File: config.mk
export PLATFORM = ihp-sg13g2
export DESIGN_NAME = uart_mmio_flat
export DESIGN_NICKNAME = d
export VERILOG_FILES = /design/src/rtl/uart_mmio_if.sv /design/src/rtl/uart_mmio.sv /design/src/flat_wrapper.sv
export SDC_FILE = /design/constraint.sdc
export NUM_CORES = 1
export LEC_CHECK = 0
export ABC_AREA = 1
export BUFFER_PORTS_ARGS = -buffer_cell sg13g2_buf_2
export CAP_MARGIN = 20
export CORE_MARGIN = 30
export CORE_UTILIZATION = 50
export DETAILED_ROUTE_END_ITERATION = 16
export PLACE_DENSITY = 0.69
export REMOVE_ABC_BUFFERS = 1
export SLEW_MARGIN = 15
export SYNTH_ARGS = -nofsm -noshare
export SYNTH_HDL_FRONTEND = slang
export SYNTH_SLANG_ARGS = --single-unit
export TNS_END_PERCENT = 1
File: constraint.sdc
create_clock -name clk -period 4.5 [get_ports clk]
set_clock_uncertainty 0.05 [all_clocks]
set_input_delay 0.9 -clock clk [delete_from_list [all_inputs] [get_ports clk]]
set_output_delay 0.9 -clock clk [all_outputs]
set_load 0.01 [all_outputs]
File: src/rtl/uart_mmio_if.sv
`default_nettype none
// ============================================================================
//  Module      : uart_mmio_if
//  Description : Core data-bus bundle between the riscv core (master) and the
//                memory-mapped UART responder (slave).
//  Revision    : 1.0 - initial release
// ============================================================================
interface uart_mmio_if;
   logic [31:0] adr;
   logic [31:0] writedata;
   logic        memwrite;
   logic        memread;
   logic [31:0] readdata;
   logic        hit;

   modport master (
      output adr, writedata, memwrite, memread,
      input  readdata, hit
   );

   modport slave (
      input  adr, writedata, memwrite, memread,
      output readdata, hit
   );
endinterface
`default_nettype wire

File: src/rtl/uart_mmio.sv
`default_nettype none
// ============================================================================
//  Module      : uart_mmio
//  Description : Memory-mapped UART on the core data bus. 16-byte window with
//                RXDATA / TXDATA / STATUS registers, RX deserializer feeding an
//                RX FIFO, TX FIFO feeding a serializer, sticky error flags.
//                Read data is registered (one-cycle latency, same as BRAM).
//  Revision    : 1.0 - initial release
// ============================================================================
module uart_mmio #(
   parameter int          CLK_PER_BIT = 868,
   parameter int          FIFO_DEPTH  = 16,
   parameter logic [31:0] BASE        = 32'h8000_0000
) (
   input  logic       clk,
   input  logic       rst,
   uart_mmio_if.slave bus,
   output logic       txd,
   input  logic       rxd
);

   localparam int              c_AW        = $clog2(FIFO_DEPTH);
   localparam int              c_CW        = c_AW + 1;
   localparam logic [c_CW-1:0] c_FULL      = c_CW'(FIFO_DEPTH);
   localparam logic [15:0]     c_BIT_LAST  = 16'(CLK_PER_BIT - 1);
   localparam logic [15:0]     c_HALF_LAST = 16'(CLK_PER_BIT / 2 - 1);

   localparam logic [1:0] c_REG_RXDATA = 2'd0;
   localparam logic [1:0] c_REG_TXDATA = 2'd1;
   localparam logic [1:0] c_REG_STATUS = 2'd2;

   typedef enum logic [1:0] {
      ST_IDLE  = 2'd0,
      ST_START = 2'd1,
      ST_DATA  = 2'd2,
      ST_STOP  = 2'd3
   } state_t;

   // ------------------------------------------------------------------------
   // Bus decode. A simultaneous write and read executes only the write.
   // ------------------------------------------------------------------------
   logic       w_sel;
   logic       w_wr;
   logic       w_rd;
   logic [1:0] w_reg;
   logic       w_unused;

   assign w_sel    = (bus.adr[31:4] == BASE[31:4]);
   assign w_wr     = w_sel & bus.memwrite;
   assign w_rd     = w_sel & bus.memread & ~bus.memwrite;
   assign w_reg    = bus.adr[3:2];
   assign w_unused = ^{bus.adr[1:0], bus.writedata[31:8]};

   // ------------------------------------------------------------------------
   // FIFO state
   // ------------------------------------------------------------------------
   logic [7:0]      r_rx_mem [FIFO_DEPTH];
   logic [c_AW-1:0] r_rx_wr;
   logic [c_AW-1:0] r_rx_rd;
   logic [c_CW-1:0] r_rx_count;

   logic [7:0]      r_tx_mem [FIFO_DEPTH];
   logic [c_AW-1:0] r_tx_wr;
   logic [c_AW-1:0] r_tx_rd;
   logic [c_CW-1:0] r_tx_count;

   logic w_rx_empty;
   logic w_rx_full;
   logic w_tx_empty;
   logic w_tx_full;

   assign w_rx_empty = (r_rx_count == '0);
   assign w_rx_full  = (r_rx_count == c_FULL);
   assign w_tx_empty = (r_tx_count == '0);
   assign w_tx_full  = (r_tx_count == c_FULL);

   // ------------------------------------------------------------------------
   // Serializer / deserializer state
   // ------------------------------------------------------------------------
   state_t      r_tx_state;
   logic [15:0] r_tx_cnt;
   logic [2:0]  r_tx_bit;
   logic [7:0]  r_tx_shift;
   logic        r_txd;

   state_t      r_rx_state;
   logic [15:0] r_rx_cnt;
   logic [2:0]  r_rx_bit;
   logic [7:0]  r_rx_shift;
   logic        r_rx_s1;
   logic        r_rx_s2;
   logic        r_rx_s3;
   logic        r_rx_push_req;
   logic        r_rx_frm_req;

   logic r_rx_ovr;
   logic r_tx_ovf;
   logic r_frm_err;

   // ------------------------------------------------------------------------
   // Push/pop qualification. A pop in the same cycle frees a slot, so a push
   // into a full FIFO is accepted whenever that FIFO is also being popped.
   // ------------------------------------------------------------------------
   logic       w_rx_pop;
   logic       w_rx_push;
   logic       w_rx_ovr_set;
   logic       w_tx_pop;
   logic       w_tx_push_req;
   logic       w_tx_push;
   logic       w_tx_ovf_set;
   logic [2:0] w_clr;
   logic       w_tx_busy;
   logic [31:0] w_status;
   logic [31:0] w_rdata;

   assign w_rx_pop      = w_rd && (w_reg == c_REG_RXDATA) && !w_rx_empty;
   assign w_rx_push     = r_rx_push_req && (!w_rx_full || w_rx_pop);
   assign w_rx_ovr_set  = r_rx_push_req && w_rx_full && !w_rx_pop;

   assign w_tx_pop      = (r_tx_state == ST_IDLE) && !w_tx_empty;
   assign w_tx_push_req = w_wr && (w_reg == c_REG_TXDATA);
   assign w_tx_push     = w_tx_push_req && (!w_tx_full || w_tx_pop);
   assign w_tx_ovf_set  = w_tx_push_req && w_tx_full && !w_tx_pop;

   assign w_clr     = (w_wr && (w_reg == c_REG_STATUS)) ? bus.writedata[5:3] : 3'b000;
   assign w_tx_busy = !w_tx_empty || (r_tx_state != ST_IDLE);
   assign w_status  = {26'b0, r_frm_err, r_tx_ovf, r_rx_ovr, w_tx_busy, w_tx_full, !w_rx_empty};

   // Read mux; an empty RXDATA read returns zero.
   always_comb begin
      w_rdata = 32'b0;
      case (w_reg)
         c_REG_RXDATA: w_rdata = w_rx_empty ? 32'b0 : {24'b0, r_rx_mem[r_rx_rd]};
         c_REG_STATUS: w_rdata = w_status;
         default:      w_rdata = 32'b0;
      endcase
   end

   // Registered read data and hit marker for the top-level readdata mux.
   always_ff @(posedge clk) begin
      if (rst) begin
         bus.readdata <= 32'b0;
         bus.hit      <= 1'b0;
      end else begin
         bus.hit      <= w_rd;
         bus.readdata <= w_rd ? w_rdata : 32'b0;
      end
   end

   // RX FIFO storage (no reset needed: contents are only read when counted).
   always_ff @(posedge clk) begin
      if (w_rx_push) begin
         r_rx_mem[r_rx_wr] <= r_rx_shift;
      end
   end

   // RX FIFO pointers and occupancy.
   always_ff @(posedge clk) begin
      if (rst) begin
         r_rx_wr    <= '0;
         r_rx_rd    <= '0;
         r_rx_count <= '0;
      end else begin
         if (w_rx_push) r_rx_wr <= r_rx_wr + 1'b1;
         if (w_rx_pop)  r_rx_rd <= r_rx_rd + 1'b1;
         case ({w_rx_push, w_rx_pop})
            2'b10:   r_rx_count <= r_rx_count + 1'b1;
            2'b01:   r_rx_count <= r_rx_count - 1'b1;
            default: r_rx_count <= r_rx_count;
         endcase
      end
   end

   // TX FIFO storage.
   always_ff @(posedge clk) begin
      if (w_tx_push) begin
         r_tx_mem[r_tx_wr] <= bus.writedata[7:0];
      end
   end

   // TX FIFO pointers and occupancy.
   always_ff @(posedge clk) begin
      if (rst) begin
         r_tx_wr    <= '0;
         r_tx_rd    <= '0;
         r_tx_count <= '0;
      end else begin
         if (w_tx_push) r_tx_wr <= r_tx_wr + 1'b1;
         if (w_tx_pop)  r_tx_rd <= r_tx_rd + 1'b1;
         case ({w_tx_push, w_tx_pop})
            2'b10:   r_tx_count <= r_tx_count + 1'b1;
            2'b01:   r_tx_count <= r_tx_count - 1'b1;
            default: r_tx_count <= r_tx_count;
         endcase
      end
   end

   // Sticky error flags; a set event in the same cycle as its clear wins.
   always_ff @(posedge clk) begin
      if (rst) begin
         r_rx_ovr  <= 1'b0;
         r_tx_ovf  <= 1'b0;
         r_frm_err <= 1'b0;
      end else begin
         r_rx_ovr  <= w_rx_ovr_set  | (r_rx_ovr  & ~w_clr[0]);
         r_tx_ovf  <= w_tx_ovf_set  | (r_tx_ovf  & ~w_clr[1]);
         r_frm_err <= r_rx_frm_req  | (r_frm_err & ~w_clr[2]);
      end
   end

   // TX serializer: pops in IDLE, then start bit, 8 data bits LSB first, stop.
   always_ff @(posedge clk) begin
      if (rst) begin
         r_tx_state <= ST_IDLE;
         r_tx_cnt   <= 16'd0;
         r_tx_bit   <= 3'd0;
         r_tx_shift <= 8'd0;
         r_txd      <= 1'b1;
      end else begin
         case (r_tx_state)
            ST_IDLE: begin
               r_txd <= 1'b1;
               if (!w_tx_empty) begin
                  r_tx_shift <= r_tx_mem[r_tx_rd];
                  r_tx_cnt   <= 16'd0;
                  r_txd      <= 1'b0;
                  r_tx_state <= ST_START;
               end
            end
            ST_START: begin
               if (r_tx_cnt == c_BIT_LAST) begin
                  r_tx_cnt   <= 16'd0;
                  r_tx_bit   <= 3'd0;
                  r_txd      <= r_tx_shift[0];
                  r_tx_state <= ST_DATA;
               end else begin
                  r_tx_cnt <= r_tx_cnt + 16'd1;
               end
            end
            ST_DATA: begin
               if (r_tx_cnt == c_BIT_LAST) begin
                  r_tx_cnt <= 16'd0;
                  if (r_tx_bit == 3'd7) begin
                     r_txd      <= 1'b1;
                     r_tx_state <= ST_STOP;
                  end else begin
                     r_txd      <= r_tx_shift[1];
                     r_tx_shift <= {1'b0, r_tx_shift[7:1]};
                     r_tx_bit   <= r_tx_bit + 3'd1;
                  end
               end else begin
                  r_tx_cnt <= r_tx_cnt + 16'd1;
               end
            end
            ST_STOP: begin
               r_txd <= 1'b1;
               if (r_tx_cnt == c_BIT_LAST) begin
                  r_tx_cnt   <= 16'd0;
                  r_tx_state <= ST_IDLE;
               end else begin
                  r_tx_cnt <= r_tx_cnt + 16'd1;
               end
            end
            default: r_tx_state <= ST_IDLE;
         endcase
      end
   end

   assign txd = r_txd;

   // Two-flop synchronizer plus one history flop for falling-edge detection.
   always_ff @(posedge clk) begin
      if (rst) begin
         r_rx_s1 <= 1'b1;
         r_rx_s2 <= 1'b1;
         r_rx_s3 <= 1'b1;
      end else begin
         r_rx_s1 <= rxd;
         r_rx_s2 <= r_rx_s1;
         r_rx_s3 <= r_rx_s2;
      end
   end

   // RX deserializer: mid-bit sampling; push/framing requests issued one cycle
   // after the stop-bit sample.
   always_ff @(posedge clk) begin
      if (rst) begin
         r_rx_state    <= ST_IDLE;
         r_rx_cnt      <= 16'd0;
         r_rx_bit      <= 3'd0;
         r_rx_shift    <= 8'd0;
         r_rx_push_req <= 1'b0;
         r_rx_frm_req  <= 1'b0;
      end else begin
         r_rx_push_req <= 1'b0;
         r_rx_frm_req  <= 1'b0;
         case (r_rx_state)
            ST_IDLE: begin
               if (r_rx_s3 && !r_rx_s2) begin
                  r_rx_cnt   <= 16'd0;
                  r_rx_state <= ST_START;
               end
            end
            ST_START: begin
               if (r_rx_cnt == c_HALF_LAST) begin
                  r_rx_cnt <= 16'd0;
                  r_rx_bit <= 3'd0;
                  // A line already back high at mid start bit was a glitch.
                  r_rx_state <= r_rx_s2 ? ST_IDLE : ST_DATA;
               end else begin
                  r_rx_cnt <= r_rx_cnt + 16'd1;
               end
            end
            ST_DATA: begin
               if (r_rx_cnt == c_BIT_LAST) begin
                  r_rx_cnt   <= 16'd0;
                  r_rx_shift <= {r_rx_s2, r_rx_shift[7:1]};
                  if (r_rx_bit == 3'd7) begin
                     r_rx_state <= ST_STOP;
                  end else begin
                     r_rx_bit <= r_rx_bit + 3'd1;
                  end
               end else begin
                  r_rx_cnt <= r_rx_cnt + 16'd1;
               end
            end
            ST_STOP: begin
               if (r_rx_cnt == c_BIT_LAST) begin
                  r_rx_cnt      <= 16'd0;
                  r_rx_state    <= ST_IDLE;
                  r_rx_push_req <= r_rx_s2;
                  r_rx_frm_req  <= !r_rx_s2;
               end else begin
                  r_rx_cnt <= r_rx_cnt + 16'd1;
               end
            end
            default: r_rx_state <= ST_IDLE;
         endcase
      end
   end

endmodule
`default_nettype wire

File: src/flat_wrapper.sv
// flat-port wrapper written by rule: the top's interface ports become plain ports
module uart_mmio_flat 
#(
   parameter int          CLK_PER_BIT = 868,
   parameter int          FIFO_DEPTH  = 16,
   parameter logic [31:0] BASE        = 32'h8000_0000
)
  (clk, rst, txd, rxd, bus_adr, bus_writedata, bus_memwrite, bus_memread, bus_readdata, bus_hit);
  uart_mmio_if bus_i ();
  input  logic clk;
  input  logic rst;
  output logic txd;
  input  logic rxd;
  input wire logic [$bits(bus_i.adr)-1:0] bus_adr;
  input wire logic [$bits(bus_i.writedata)-1:0] bus_writedata;
  input wire logic [$bits(bus_i.memwrite)-1:0] bus_memwrite;
  input wire logic [$bits(bus_i.memread)-1:0] bus_memread;
  output wire logic [$bits(bus_i.readdata)-1:0] bus_readdata;
  output wire logic [$bits(bus_i.hit)-1:0] bus_hit;
  assign bus_i.adr = bus_adr;
  assign bus_i.writedata = bus_writedata;
  assign bus_i.memwrite = bus_memwrite;
  assign bus_i.memread = bus_memread;
  assign bus_readdata = bus_i.readdata;
  assign bus_hit = bus_i.hit;
  uart_mmio #(.CLK_PER_BIT(CLK_PER_BIT), .FIFO_DEPTH(FIFO_DEPTH), .BASE(BASE)) u_core (.clk(clk), .rst(rst), .bus(bus_i), .txd(txd), .rxd(rxd));
endmodule
# Word-level counts from Yosys, hierarchy flattened
# Memories as Yosys holds them, arrays and structs flattened. A register that Yosys moved wholly into a read port is not among the register bits.
# Index checks and enable logic that the tools add are counted.
# classes
eq_ne	32
n_reduce_logical	44
n_bitwise	16
n_addsub	12
mux	50
# op_table
op	n
2-to-1 mux 16 bit	5
one-hot mux 32 bit (2 select lines)	1
one-hot mux 16 bit (3 select lines)	1
adder 16 x 1 -> 16 bit, second input constant	2
equality test 16 x 10 -> 1 bit, second input constant	2
2-to-1 mux 8 bit	4
one-hot mux 16 bit (2 select lines)	1
equality test 28 bit, second input constant	1
2-to-1 mux 2 bit	11
2-to-1 mux 3 bit	7
one-hot mux 5 bit (2 select lines)	2
inequality test 2 x 1 -> 1 bit, second input constant	9
adder 4 x 1 -> 4 bit, second input constant	4
equality test 16 x 9 -> 1 bit, second input constant	1
2-to-1 mux 4 bit	4
one-hot mux 2 bit (4 select lines)	2
one-hot mux 8 bit (2 select lines)	1
equality test 2 bit, second input constant	7
logical AND 1 bit	12
one-hot mux 3 bit (2 select lines)	2
AND reduction 4 bit	3
nonzero test 2 bit	6
adder 5 x 1 -> 5 bit, second input constant	2
equality test 2 x 1 -> 1 bit, second input constant	5
18 further kinds	59
# word_totals
reg_bits	126
input_bits	69
mem_count	2
out_inout_bits	34
ram_bits	256
# memory_table
name	depth	word_bits	rd	rd_ports_with_merged_regs	write_ports	line_no	rtl
u_core.r_rx_mem	16	8	1	1	1	uart_mmio.sv:57	logic [7:0] r_rx_mem [FIFO_DEPTH];
u_core.r_tx_mem	16	8	1	1	1	uart_mmio.sv:62	logic [7:0] r_tx_mem [FIFO_DEPTH];

# Depth between registers and ports, before layout
# Gate-level depths: netlist of run 1.
# logic_depth
depth_word	9
depth_mapped	18
mapped_depth_nobuf	15

# Least setup slack after synthesis of run 1
# OpenSTA, ideal clock, no wires.
# synth_timing
path_kind	input to register
startpoint	input port bus_adr[22]
endpoint	memory u_core.r_rx_mem[13][7]
cell_stages	17
required_time_ns	4.324
n_path_buf	4
setup_time_ns	0.126
t_arrival_ns	2.018
setup_slack_ns	2.305
path_cell_list	nor2_1 > nand2_1 > nor2_1 > nand2_1 > nor2_2 > and2_1 > buf_2 > nand2_2 > nand2_2 > nand2_1 > buf_4 > nor3_2 > nand2_1 > buf_4 > buf_8 > nand2_1 > o21ai_1
# synth_via
elab_chain_cells	9
# synth_lines
item	line_no	rtl
start: declaration	flat_wrapper.sv:14	input wire logic [$bits(bus_i.adr)-1:0] bus_adr;
equality test 28 bit	uart_mmio.sv:48	assign w_sel = (bus.adr[31:4] == BASE[31:4]);
bitwise AND 1 bit (2 in a row)	uart_mmio.sv:50	assign w_rd = w_sel & bus.memread & ~bus.memwrite;
logical AND 1 bit (2 in a row)	uart_mmio.sv:116	assign w_rx_pop = w_rd && (w_reg == c_REG_RXDATA) && !w_rx_empty;
logical OR 1 bit	uart_mmio.sv:117	assign w_rx_push = r_rx_push_req && (!w_rx_full || w_rx_pop);
logical AND 1 bit	uart_mmio.sv:117	
2-to-1 mux 1 bit	uart_mmio.sv:152	if (w_rx_push) begin
2-to-1 mux 1 bit (implied by the code)	uart_mmio.sv:153	r_rx_mem[r_rx_wr] <= r_rx_shift;
end: declaration	uart_mmio.sv:57	
# Every way passes these cells.

# Final worst setup path of run 1
# layout_timing
startpoint	input port bus_adr[24]
endpoint	memory u_core.r_rx_mem[5][1]
# The elaborated chain is that of the path after synthesis.

==> summary.md, run 1 <==
| Metric | Value |
|---|---|
| Post-synthesis sequential element count | 366 |
| Number of antenna violations at the first check in global routing | 0 |
| Cell area reported after detailed placement | around 0.036 mm² |
| Initial core utilization | 0.502 |
| Ys Warns | 1 |
| Data required time of the critical path | 4.65 ns |
| Avg Inst Size Synth | 15.4 µm² |
| Setup Buffers After CTS | 0 |
| Number of gates resized after CTS | 0 |
| Count of filler cells inserted in the layout | 3629 |
| Final weighted congestion in routability-driven placement | 0.523 |
| CTS root buf | buf_8 |
| DP Wirelength | 46400 µm |
| Total clock sinks | 366 |
| Worst path depth | 16 |
| Slowest CP cell | nand3_1 |
| Pins over their fanout limit | 0 |
| Capture point of the worst reg-to-reg path | u_core.r_rx_mem[5][1] |
| Total congestion overflow after global routing | 0 |
| P per Cell Area | 203 mW/mm² |
| Global routing usage summed across all routing layers | 0.0767 |
| Top-area cell type share of the netlist area | 0.541 |
| Number of ports placed on the die boundary | 103 |
| Peak ir drop on the vdd network | ~16 mV |
| Vias per inst | 5.62 |
| Category of the worst setup path capture point | flop |
| Highest cell delay on the worst timing path | 0.28 ns |
| Critical hold path startpoint | u_core.r_rx_s1 |
| Pre-antenna DRT Iters | 4 |
| Buffer depth of the longest clock path | 3 |
| Register-to-register setup slack | 2.29 ns |
| Max cap viols | 0 |
| Metal2 Routed Length | roughly 32000 µm |
| Residual DRC count | 0 |
| Number of buffers created by CTS | 55 |
| Maximum number of pins on one net before global-route repair | 9 |
| Post-layout net count | 2702 |
| Number of endpoints with negative hold slack in the final report | 0 |
| Total length of routed Metal3 wires | approximately 26000 µm |
| WHS Endpoint | u_core.r_rx_s2 |
| Maximum fanout encountered on the critical timing path | 7 |
| Most numerous cell types in the synthesized netlist | o21ai_1 (410), nand2_1 (370), dfrbpq_1 (366) |
| Number of cell instances on the worst register-to-register path | 14 |
| Count of routing violations after the opening detailed-route iteration | 730 |
| Slew at the pin closest to its max-slew limit | 0.453 ns |
| Number of well taps | 0 |
| Final setup violation count | 0 |
| Vias after detailed routing | about 15000 |
| FMAX | about 0.38 GHz |
| Post-layout min period | around 2.6 ns |
| Number of stages on the worst hold path | 1 |
| Leakage component of the power | 1.91 µW |
| Worst path most repeated cell | nand2_1 |
| Kind of cell with the highest combined delay on the critical path | simple AND/OR/NAND/NOR gates |
| Global-route wire length before repair | 95200 µm |
| Vias in the first global route | 14794 |
| Horizontal die dimension | 318 µm |
| Floorplan die height | roughly 320 µm |
| Std-Cell Rows | 68 |
| Layout overhead on the synthesized area | 14.8% |
| Skew-Pair Late Insertion Delay | 0.33 ns |
| Headroom to the max-slew limit | 0.819 |
| Routed Wire Length | 60300 µm |
| Std-Cell Core Area | around 0.066 mm² |
| Total Die Area | about 0.10 mm² |
| CTS tree | done |
| Fraction of final layout cells with drive strength greater than 1 | 0.0535 |
| Data arrival time of the critical path | 2.77 ns |
| Number of distinct library cell variants in the gate-level netlist after synthesis | 33 |
| Worst path cell trace | buf_2, nor2_1, nand2_1, nor2_1, nand2_1, nor2_2, and2_1, nand2_2, nand2_2, nand2_1, inv_2, nand3_1, buf_1, buf_1, nand2_1, o21ai_1 |
| Path type of the worst setup path | input port to flop |
| Antenna-violating nets left | 0 |
| Worst path bufs/invs | 4 |
| Unrepaired setup endpoints after global routing | no |
| Ant diodes | 0 |
| Clock input transition at the sequential cells of the worst setup and hold paths | 0.03 ns |
| Final clock period utilization by the worst path | 0.582 |
| Startpoint of the most critical register-to-register path | u_core.r_rx_count[0] |
| Sum of negative setup slack | 0 ns |
| Kind of start point of the critical path | input port |
| Wire length per cell after detailed routing | 22.9 µm |
| Number of levels in the clock H-tree | 3 |
| Prevailing post-synth register cell | dfrbpq_1 |
| Synthesized instance count | 2158 |
| Synth area leader | dfrbpq_1 |
| Result of the run | completed |
| Total standard cell area after synthesis | 0.0332 mm² |
| # port buffers | 52 |
| Final design area excluding fillers | 0.0381 mm² |
| Sequential area share after synthesis | 0.541 |
| Quantity of hold-fixing buffers added after cts | 0 |
| Biggest area contributors in the synthesized netlist | dfrbpq_1 (54%), o21ai_1 (11%), nand2_1 (8.1%) |
| Hold crit path type | flop to flop |
| Count of final max-slew check failures | 0 |
| Leading cell type by number of instances after synthesis | o21ai_1 |
| Metal4 Routed Length | 1670 µm |
## power breakdown
part / switching, µW / internal [µW]
Combinational: 414 / 169
Clock: 923 / 1690
Sequential: 38.8 / 4500
## area by class of cell
class	count	area (µm²)	share of cell area
Tie cell	390	2830	0.0743
Clock inverter	1	7.26	0.000191
Sequential cell	366	17900	0.471
Inverter	197	1090	0.0286
Timing Repair Buffer	231	1770	0.0465
Multi-Input combinational cell	1392	12100	0.317
Clock buffer	57	2390	0.0627
## worst register-to-register path, stage by stage, from the launching register on
cell	delay [ns]
dfrbpq_1	0.23
inv_1	0.05
nand3_1	0.05
nand2b_1	0.10
nor2_1	0.06
nor3_1	0.26
nand2_2	0.13
nand2_2	0.05
nand2_1	0.26
inv_2	0.12
nand3_1	0.28
buf_1	0.21
buf_1	0.14
nand2_1	0.05
o21ai_1	0.04
## cells by family (layout without fill, tap and decap cells)
group	after synthesis	after routing	synth area share
AND/OR/NAND/NOR	778	778	0.192
AO/OA/AOI/OAI	598	598	0.165
buffers and inverters	398	486	0.0949
flip-flops	366	366	0.541
XOR/XNOR	9	9	0.00394
multiplexers	7	7	0.00383
other	2	390	0.000438
## registers in the layout (all words and copies together), names as in the netlist, 2 cells and up, named ones only
name                 count
u_core.r_tx_mem        128
u_core.r_rx_state        2
u_core.r_tx_bit          3
u_core.r_tx_shift        8
u_core.r_rx_bit          3
u_core.r_tx_wr           4
u_core.r_tx_cnt         16
u_core.r_tx_state        2
u_core.r_rx_mem        128
u_core.r_rx_rd           4
u_core.bus.readdata      8
u_core.r_tx_rd           4
u_core.r_rx_shift        8
u_core.r_rx_cnt         16
u_core.r_rx_count        5
u_core.r_tx_count        5
u_core.r_rx_wr           4
## worst max-delay path by stage
stage	from	slack, ns	end
after floorplan	flop	2.02	u_core.r_tx_shift[0]
after global placement	bus_adr[4]	1.62	u_core.r_rx_mem[5][2]
after detailed placement	bus_adr[24]	1.53	u_core.r_rx_mem[5][2]
after CTS	bus_adr[24]	1.90	u_core.r_rx_mem[5][2]
after global routing	bus_adr[24]	1.73	u_core.r_rx_mem[5][1]
final	bus_adr[24]	1.88	u_core.r_rx_mem[5][1]
## stage by stage
stage / hold WS (ns) / util / cells / setup slack (ns) / total power (µW)
after floorplan: 0.203 / - / 2345 / 2.02 / 4960
after global placement: 0.206 / 0.540 / 2576 / 1.62 / 5140
after detailed placement: 0.218 / 0.540 / 2576 / 1.53 / 5150
after CTS: 0.219 / 0.576 / 2634 / 1.90 / 7770
after global routing: 0.225 / 0.576 / 2634 / 1.73 / 7980
final: 0.215 / 0.576 / 2634 / 1.88 / 7740
## cells in the final DEF, fill, tap and decap left out
cell type and count:
nor2_2 6, o21ai_1 410, and3_1 2, tielo 24
buf_1 179, buf_8 9, inv_2 7, nor3_2 9
dfrbpq_1 366, nand4_1 7, nand2b_1 50, nor3_1 41
nand2_1 370, a22oi_1 6, inv_4 1, nand3b_1 4
a221oi_1 5, buf_16 48, nor4_1 7, nand2_2 8
buf_2 52, nor2_1 103, nor2b_2 1, nor2b_1 23
nand3_1 138, and2_1 7, a21o_1 1, a21oi_1 176
inv_1 190, or4_1 2, mux2_1 7, xnor2_1 9
tiehi 366
## metal layers
layer,up-vias,share of wire,global-route usage
Metal1,7918,-,-
Metal4,2,0.028,0.00113
Metal3,244,0.44,0.123
Metal5,-,0.000083,0
Metal2,6647,0.53,0.189
(Power assumes the default switching activity.)
==> inputs of run 2 (changes only) <==
Settings changed: ABC_AREA 1 to 0, PLACE_DENSITY 0.69 to 0.68.
Clock period 4.5 ns to 2.6 ns, I/O delays scaled along.
==> summary.md, run 2 <==
| Metric | Value |
|---|---|
| Result of the run | completed |
| DP Wirelength | 41400 µm (-11%) |
| Worst path cell trace | buf_2, nor4_2, nand4_1, buf_1, nor4_2, buf_1, o21ai_1, buf_1, mux2_1 |
| Metal2 Routed Length | 31700 µm (-1.8%) |
| Register-to-register setup slack | 0.79 ns (-1.50 ns) |
| Top-area cell type share of the netlist area | 0.526 (-0.0143) |
| Number of cell instances on the worst register-to-register path | 6 (-8) |
| Total area of multi-input combinational cells | 0.0136 mm² (+13%) |
| Metal4 Routed Length | 966 µm (-42%) |
| Total length of routed Metal3 wires | 23500 µm (-11%) |
| Post-synthesis sequential element count | 366 (unchanged) |
| Cell area reported after detailed placement | 0.0361 mm² (+1.2%) |
| Maximum fanout encountered on the critical timing path | 8 (+1) |
| FMAX | 0.485 GHz |
| Sum of negative setup slack | 0 ns (unchanged) |
| Number of antenna violations at the first check in global routing | 0 (unchanged) |
| Global-route wire length before repair | 86500 µm (-9.1%) |
| Avg Inst Size Synth | 21.9 µm² (+42%) |
| Regs by FF count | u_core.r_rx_mem: 128 flops, u_core.r_tx_mem: 128 flops |
| Most numerous cell types in the synthesized netlist | dfrbpq_1 (366), mux2_1 (290), buf_1 (112) |
| Residual DRC count | 0 (unchanged) |
| Hold crit path type | flop to flop |
| Antenna-violating nets left | 0 (unchanged) |
| Total standard cell area after synthesis | 0.0341 mm² (+2.7%) |
| # port buffers | 52 (unchanged) |
| Initial core utilization | 0.509 (+0.00702) |
| Final weighted congestion in routability-driven placement | 0.469 (-10%) |
| Horizontal die dimension | 321 µm (+1.1%) |
| Ys Warns | 1 (unchanged) |
| Number of levels in the clock H-tree | 3 (unchanged) |
| Pins over their fanout limit | 0 (unchanged) |
| Peak ir drop on the vdd network | 8.43 mV (-47%) |
| Capture point of the worst reg-to-reg path | u_core.r_rx_mem[10][0] |
| Dominant combinational cell family by area after synthesis | multiplexers |
| Top routing layer used | Metal5 |
| Pre-antenna DRT Iters | 4 (unchanged) |
| Category of the worst setup path capture point | flop |
| CTS root buf | buf_8 |
| Final setup violation count | 0 (unchanged) |
| Vias in the first global route | 12415 (-16%) |
| Setup Buffers After CTS | 0 (unchanged) |
| Clock input transition at the sequential cells of the worst setup and hold paths | 0.03 ns (about the same) |
| Skew-Pair Late Insertion Delay | 0.33 ns (about the same) |
| Final design area excluding fillers | 0.0385 mm² (+1.1%) |
| Count of filler cells inserted in the layout | 3349 (-7.7%) |
| Vias per inst | 5.98 (+6.4%) |
| Slew at the pin closest to its max-slew limit | 0.552 ns (+0.0990 ns) |
| Count of final max-slew check failures | 0 (unchanged) |
| Post-synthesis mux area share | 0.237 (+0.233) |
| Total clock sinks | 366 (unchanged) |
| Leakage component of the power | 2.01 µW (+4.8%) |
| Origin of the worst setup path | bus_adr[22] |
| Data required time of the critical path | 2.75 ns (-1.90 ns) |
| CTS tree | done |
| Number of distinct library cell variants in the gate-level netlist after synthesis | 37 (+12%) |
| Post-layout net count | 2040 (-25%) |
| Highest-count cells in the layout ignoring fill and taps | dfrbpq_1 (366), tiehi (366), mux2_1 (290), buf_1 (126), nor2_1 (77) |
| Headroom to the max-slew limit | 0.780 (-0.0395) |
| Crit path capture | u_core.r_rx_mem[6][2] |
| Total congestion overflow after global routing | 0 (unchanged) |
| Worst path most repeated cell | buf_1 |
| Number of well taps | 0 (unchanged) |
| Max cap viols | 0 (unchanged) |
| P per Cell Area | 346 mW/mm² (+70%) |
| Fraction of final layout cells with drive strength greater than 1 | 0.0756 (+0.0220) |
| Highest cell delay on the worst timing path | 0.36 ns (+0.08 ns) |
| Slowest CP cell | nor4_2 |
| Quantity of hold-fixing buffers added after cts | 0 (unchanged) |
| Post-layout instance count excluding filler cells | 1972 (-25%) |
| Leading cell type by number of instances after synthesis | dfrbpq_1 |
| Biggest area contributors in the synthesized netlist | dfrbpq_1 (53%), mux2_1 (15%), mux4_1 (8.3%) |
| Synth area leader | dfrbpq_1 |
| Worst slack, placed | 0.237 ns (-1.30 ns) |
| Xor and xnor area share after synthesis | 0.00682 (+0.00288) |
| Count of routing violations after the opening detailed-route iteration | 522 (-28%) |
| Vias after detailed routing | 11796 (-20%) |
| Routed Wire Length | 56100 µm (-6.9%) |
| Share of the synthesized area in compound gates (AO/OA/AOI/OAI) | 0.0425 (-0.122) |
| Layout overhead on the synthesized area | 13.0% |
| Kind of start point of the critical path | input port |
| Number of buffers created by CTS | 55 (unchanged) |
| Prevailing post-synth register cell | dfrbpq_1 |
| Std-Cell Core Area | 0.0670 mm² (+1.3%) |
| Number of ports placed on the die boundary | 103 (unchanged) |
| Number of gates resized after CTS | 0 (unchanged) |
| Ant diodes | 0 (unchanged) |
| Post-layout min period | 2.06 ns |
| Data arrival time of the critical path | 2.21 ns (-0.56 ns) |
| Synthesized instance count | 1557 (-28%) |
| Startpoint of the most critical register-to-register path | u_core.r_rx_count[1] |
| Maximum number of pins on one net before global-route repair | 9 (unchanged) |
| Wire length per cell after detailed routing | 28.5 µm (+24%) |
| Reg area | 0.0179 mm² (unchanged) |
| Crit path setup slack, layout | 0.537 ns (-1.34 ns) |
| Hold Worst Slack | 0.233 ns (+0.0180 ns) |
| Basic-gate share of the synthesized area counting and, or, nand and nor cells | 0.114 (-0.0776) |
| Unrepaired setup endpoints after global routing | no |
| Sequential area share after synthesis | 0.526 (-0.0143) |
| Final clock period utilization by the worst path | 0.793 |
| Total Die Area | 0.103 mm² (+2.2%) |
| Number of endpoints with negative hold slack in the final report | 0 (unchanged) |
| Path type of the worst setup path | input port to flop |
| Global routing usage summed across all routing layers | 0.0704 (-0.00627) |
| Buffer depth of the longest clock path | 3 (unchanged) |
| Floorplan die height | 321 µm (+1.1%) |
| # placed instances | 1914 (-26%) |
| Std-Cell Rows | 68 (unchanged) |
-- run 2: layer usage --
layer   vias to the layer above  GRT usage
Metal2                     5340      0.179
Metal1                     6287          -
Metal4                        2   0.000782
Metal3                      167      0.109
Metal5                        -          0
-- run 2: cell type report --
type,count,area share
repair buffers,192,0.0396
inverters,34,0.00481
tie cells,390,0.0735
flip-flops and latches,366,0.466
clock inverters,1,0.000188
multi-input cells,932,0.354
clock buffers,57,0.0621
-- run 2: logic make-up (layout without fill, tap and decap cells) --
| group | Yosys count | after routing |
|---|---|---|
| xor+xnor | 16 | 16 |
| other cells | 2 | 390 |
| compound gates | 149 | 149 |
| flops | 366 | 366 |
| mux | 364 | 364 |
| buf+inv | 257 | 284 |
| simple gates | 403 | 403 |
-- run 2: power by group --
group	switching, µW	total, µW	internal, µW
combinational	534	969	434
sequential	81.9	7840	7760
clock	1590	4520	2920
total	2210	13300	11100
-- run 2: per-stage QoR --
stage	util	power, µW
after floorplan	-	8580
after CTS	0.575	13400
after global routing	0.575	13700
after detailed placement	0.539	8860
after global placement	0.539	8850
final	0.575	13300
-- run 2: how the worst min path moves through the flow --
stage	start	end	slack [ns]	depth (start not counted)
floorplan	u_core.r_rx_frm_req	u_core.r_frm_err	0.20	2
global placement	u_core.r_rx_s1	u_core.r_rx_s2	0.22	1
detailed placement	u_core.r_rx_s1	u_core.r_rx_s2	0.22	1
CTS	u_core.r_rx_s1	u_core.r_rx_s2	0.24	1
global route	u_core.r_rx_s1	u_core.r_rx_s2	0.24	1
finish	u_core.r_rx_s1	u_core.r_rx_s2	0.23	1
-- run 2: critical path: cells and delay by family --
kind / cells / cell delay [ns]
buffers and inverters: 4 / 0.71
AO/OA/AOI/OAI: 1 / 0.09
AND/OR/NAND/NOR: 3 / 0.68
multiplexers: 1 / 0.20
==> inputs of run 3 (changes only) <==
Clock period 2.6 ns to 2.03 ns, I/O delays scaled along.
==> summary.md, run 3 (synthesis gave the netlist of run 2 again) <==
| Metric | Value |
|---|---|
| Result of the run | completed |
| Internal Dissipation | 14200 µW (+28%) |
| Final setup violation count | 0 (unchanged) |
| Buffer depth of the longest clock path | 3 (unchanged) |
| Total congestion overflow after global routing | 0 (unchanged) |
| Metal4 Routed Length | 873 µm (-9.6%) |
| DP Wirelength | 41900 µm (+1.2%) |
| Antenna-violating nets left | 0 (unchanged) |
| Post-route core utilization | 0.580 (+0.00555) |
| Path type of the worst setup path | input port to flop |
| Maximum fanout encountered on the critical timing path | 8 (unchanged) |
| # placed instances | 1930 (+0.84%) |
| Post-layout net count | 2056 (+0.78%) |
| Number of levels in the clock H-tree | 3 (unchanged) |
| Kind of cell with the highest combined delay on the critical path | buffers and inverters |
| Skew-Pair Late Insertion Delay | 0.34 ns (about the same) |
| Category of the worst setup path capture point | flop |
| Register-to-register setup slack | 0.37 ns (-0.42 ns) |
| Headroom to the max-slew limit | 0.783 (+0.00280) |
| Global-route wire length before repair | 87300 µm (+0.93%) |
| Hold Worst Slack | 0.190 ns (-0.0428 ns) |
| Final design area excluding fillers | 0.0389 mm² (+0.97%) |
| Vias after detailed routing | 11809 (+0.11%) |
| FMAX | 0.597 GHz |
| P per Cell Area | 439 mW/mm² (+27%) |
| Slowest CP cell | nor4_2 |
| Pins over their fanout limit | 0 (unchanged) |
| Initial core utilization | 0.509 (unchanged) |
| Clock input transition at the sequential cells of the worst setup and hold paths | 0.03 ns (about the same) |
| Fraction of power spent switching nets | 0.166 (+0.000176) |
| Number of well taps | 0 (unchanged) |
| Number of gates resized after CTS | 0 (unchanged) |
| Horizontal die dimension | 321 µm (unchanged) |
| CTS tree | done |
| Max cap viols | 0 (unchanged) |
| Residual DRC count | 0 (unchanged) |
| Metal2 Routed Length | 32700 µm (+3.4%) |
| Std-Cell Core Area | 0.0670 mm² (unchanged) |
| Post-layout min period | 1.68 ns |
| Number of antenna violations at the first check in global routing | 0 (unchanged) |
| Highest-count cells in the layout ignoring fill and taps | dfrbpq_1 (366), tiehi (366), mux2_1 (290), buf_1 (104), buf_2 (81) |
| Total Die Area | 0.103 mm² (unchanged) |
| Worst path depth | 10 (+1) |
| Post-layout instance count excluding filler cells | 1988 (+0.81%) |
| Count of final max-slew check failures | 0 (unchanged) |
| Wire length per cell after detailed routing | 28.6 µm (+0.56%) |
| Clk network pwr share | 0.339 (about the same) |
| Number of buffers created by CTS | 55 (unchanged) |
| Slew at the pin closest to its max-slew limit | 0.545 ns (-0.00702 ns) |
| Total length of routed Metal3 wires | 23300 µm (-0.77%) |
| Number of ports placed on the die boundary | 103 (unchanged) |
| Critical hold path startpoint | rxd |
| Sequential Power Share | 0.588 (about the same) |
| Unrepaired setup endpoints after global routing | no |
| Layout overhead on the synthesized area | 14.1% |
| Kind of start point of the critical path | input port |
| Highest cell delay on the worst timing path | 0.24 ns (-0.12 ns) |
| Number of cell instances on the worst register-to-register path | 7 (+1) |
| Maximum number of pins on one net before global-route repair | 9 (unchanged) |
| Routed Wire Length | 56900 µm (+1.4%) |
| Switching component of the power | 2830 µW (+28%) |
| Capture point of the worst reg-to-reg path | u_core.r_rx_mem[10][7] |
| Worst path cell trace | buf_2, nor4_2, nand4_1, buf_1, nor4_2, buf_8, buf_2, o21ai_1, buf_4, mux2_1 |
| Vias per inst | 5.94 (-0.70%) |
| Final clock period utilization by the worst path | 0.825 |
| Leakage component of the power | 1.99 µW (-0.99%) |
| Quantity of hold-fixing buffers added after cts | 0 (unchanged) |
| Final weighted congestion in routability-driven placement | 0.470 (+0.13%) |
| Regs by FF count | u_core.r_rx_mem: 128 flops, u_core.r_tx_mem: 128 flops |
| Hold crit path type | input port to flop |
| CTS root buf | buf_8 |
| Cell area reported after detailed placement | 0.0365 mm² (+1.0%) |
| Reg area | 0.0179 mm² (unchanged) |
| Total area of multi-input combinational cells | 0.0136 mm² (unchanged) |
| WHS Endpoint | u_core.r_rx_s1 |
| Combinational cell fraction of total power | 0.074 (about the same) |
| Fraction of final layout cells with drive strength greater than 1 | 0.0941 (+0.0185) |
| Global routing usage summed across all routing layers | 0.0713 (+0.000860) |
| Count of routing violations after the opening detailed-route iteration | 499 (-4.4%) |
| Worst slack, placed | 0.0298 ns (-0.208 ns) |
| Crit path setup slack, layout | 0.355 ns (-0.182 ns) |
| Number of stages on the worst hold path | 2 (+1) |
| Total clock sinks | 366 (unchanged) |
| Peak ir drop on the vdd network | 7.47 mV (-11%) |
| Data arrival time of the critical path | 1.84 ns (-0.37 ns) |
| Vias in the first global route | 12430 (+0.12%) |
| Startpoint of the most critical register-to-register path | u_core.r_rx_count[1] |
| Count of filler cells inserted in the layout | 3352 (+0.090%) |
| Pre-antenna DRT Iters | 4 (unchanged) |
| # port buffers | 52 (unchanged) |
| Ant diodes | 0 (unchanged) |
| Setup Buffers After CTS | 0 (unchanged) |
| Number of endpoints with negative hold slack in the final report | 0 (unchanged) |
| Floorplan die height | 321 µm (unchanged) |
| Worst path bufs/invs | 5 (+1) |
| Data required time of the critical path | 2.19 ns (-0.56 ns) |
| Std-Cell Rows | 68 (unchanged) |
[run 3: cell types whose count changed in the layout (fill, tap and decap cells not counted), sizes merged]
cell,change
buf,+16
[run 3: power groups by stage]
stage               Clock [µW]  Combinational [µW]  Sequential, µW
floorplan                    0                 825           10200
global placement             0                1220           10100
detailed placement           0                1240           10100
CTS                       5850                1250           10000
global route              6090                1380           10100
finish                    5780                1260           10000
[run 3: worst max path at each step]
stage                              start                endpoint
floorplan                    bus_adr[13]  u_core.r_tx_mem[10][0]
global placement             bus_adr[10]   u_core.r_tx_mem[8][7]
detailed placement           bus_adr[22]   u_core.r_tx_mem[4][1]
CTS                 u_core.r_rx_count[1]  u_core.r_rx_mem[10][7]
global route        u_core.r_rx_count[1]  u_core.r_rx_mem[10][3]
finish                       bus_adr[22]  u_core.r_rx_mem[14][7]
[run 3: per-stage QoR]
stage / TNS, ns / power [µW]
after floorplan: -4.04 / 11000
after global routing: 0 / 17500
final: 0 / 17100
after global placement: 0 / 11300
after CTS: 0 / 17100
after detailed placement: 0 / 11400
[run 3: final cells by class]
class	instances	share of cell area
inverter	34	0.00476
tie	390	0.0728
timing repair buffer	208	0.0488
clock inverter	1	0.000187
multi-input combinational	932	0.351
clock buffer	57	0.0615
sequential	366	0.461
[run 3: per-layer routing]
layer / share of wire / vias to the layer above / GRT usage
Metal5: 0.000035 / - / 0
Metal4: 0.015 / 2 / 0.000864
Metal2: 0.58 / 5334 / 0.183
Metal3: 0.41 / 149 / 0.109
Metal1: - / 6324 / -
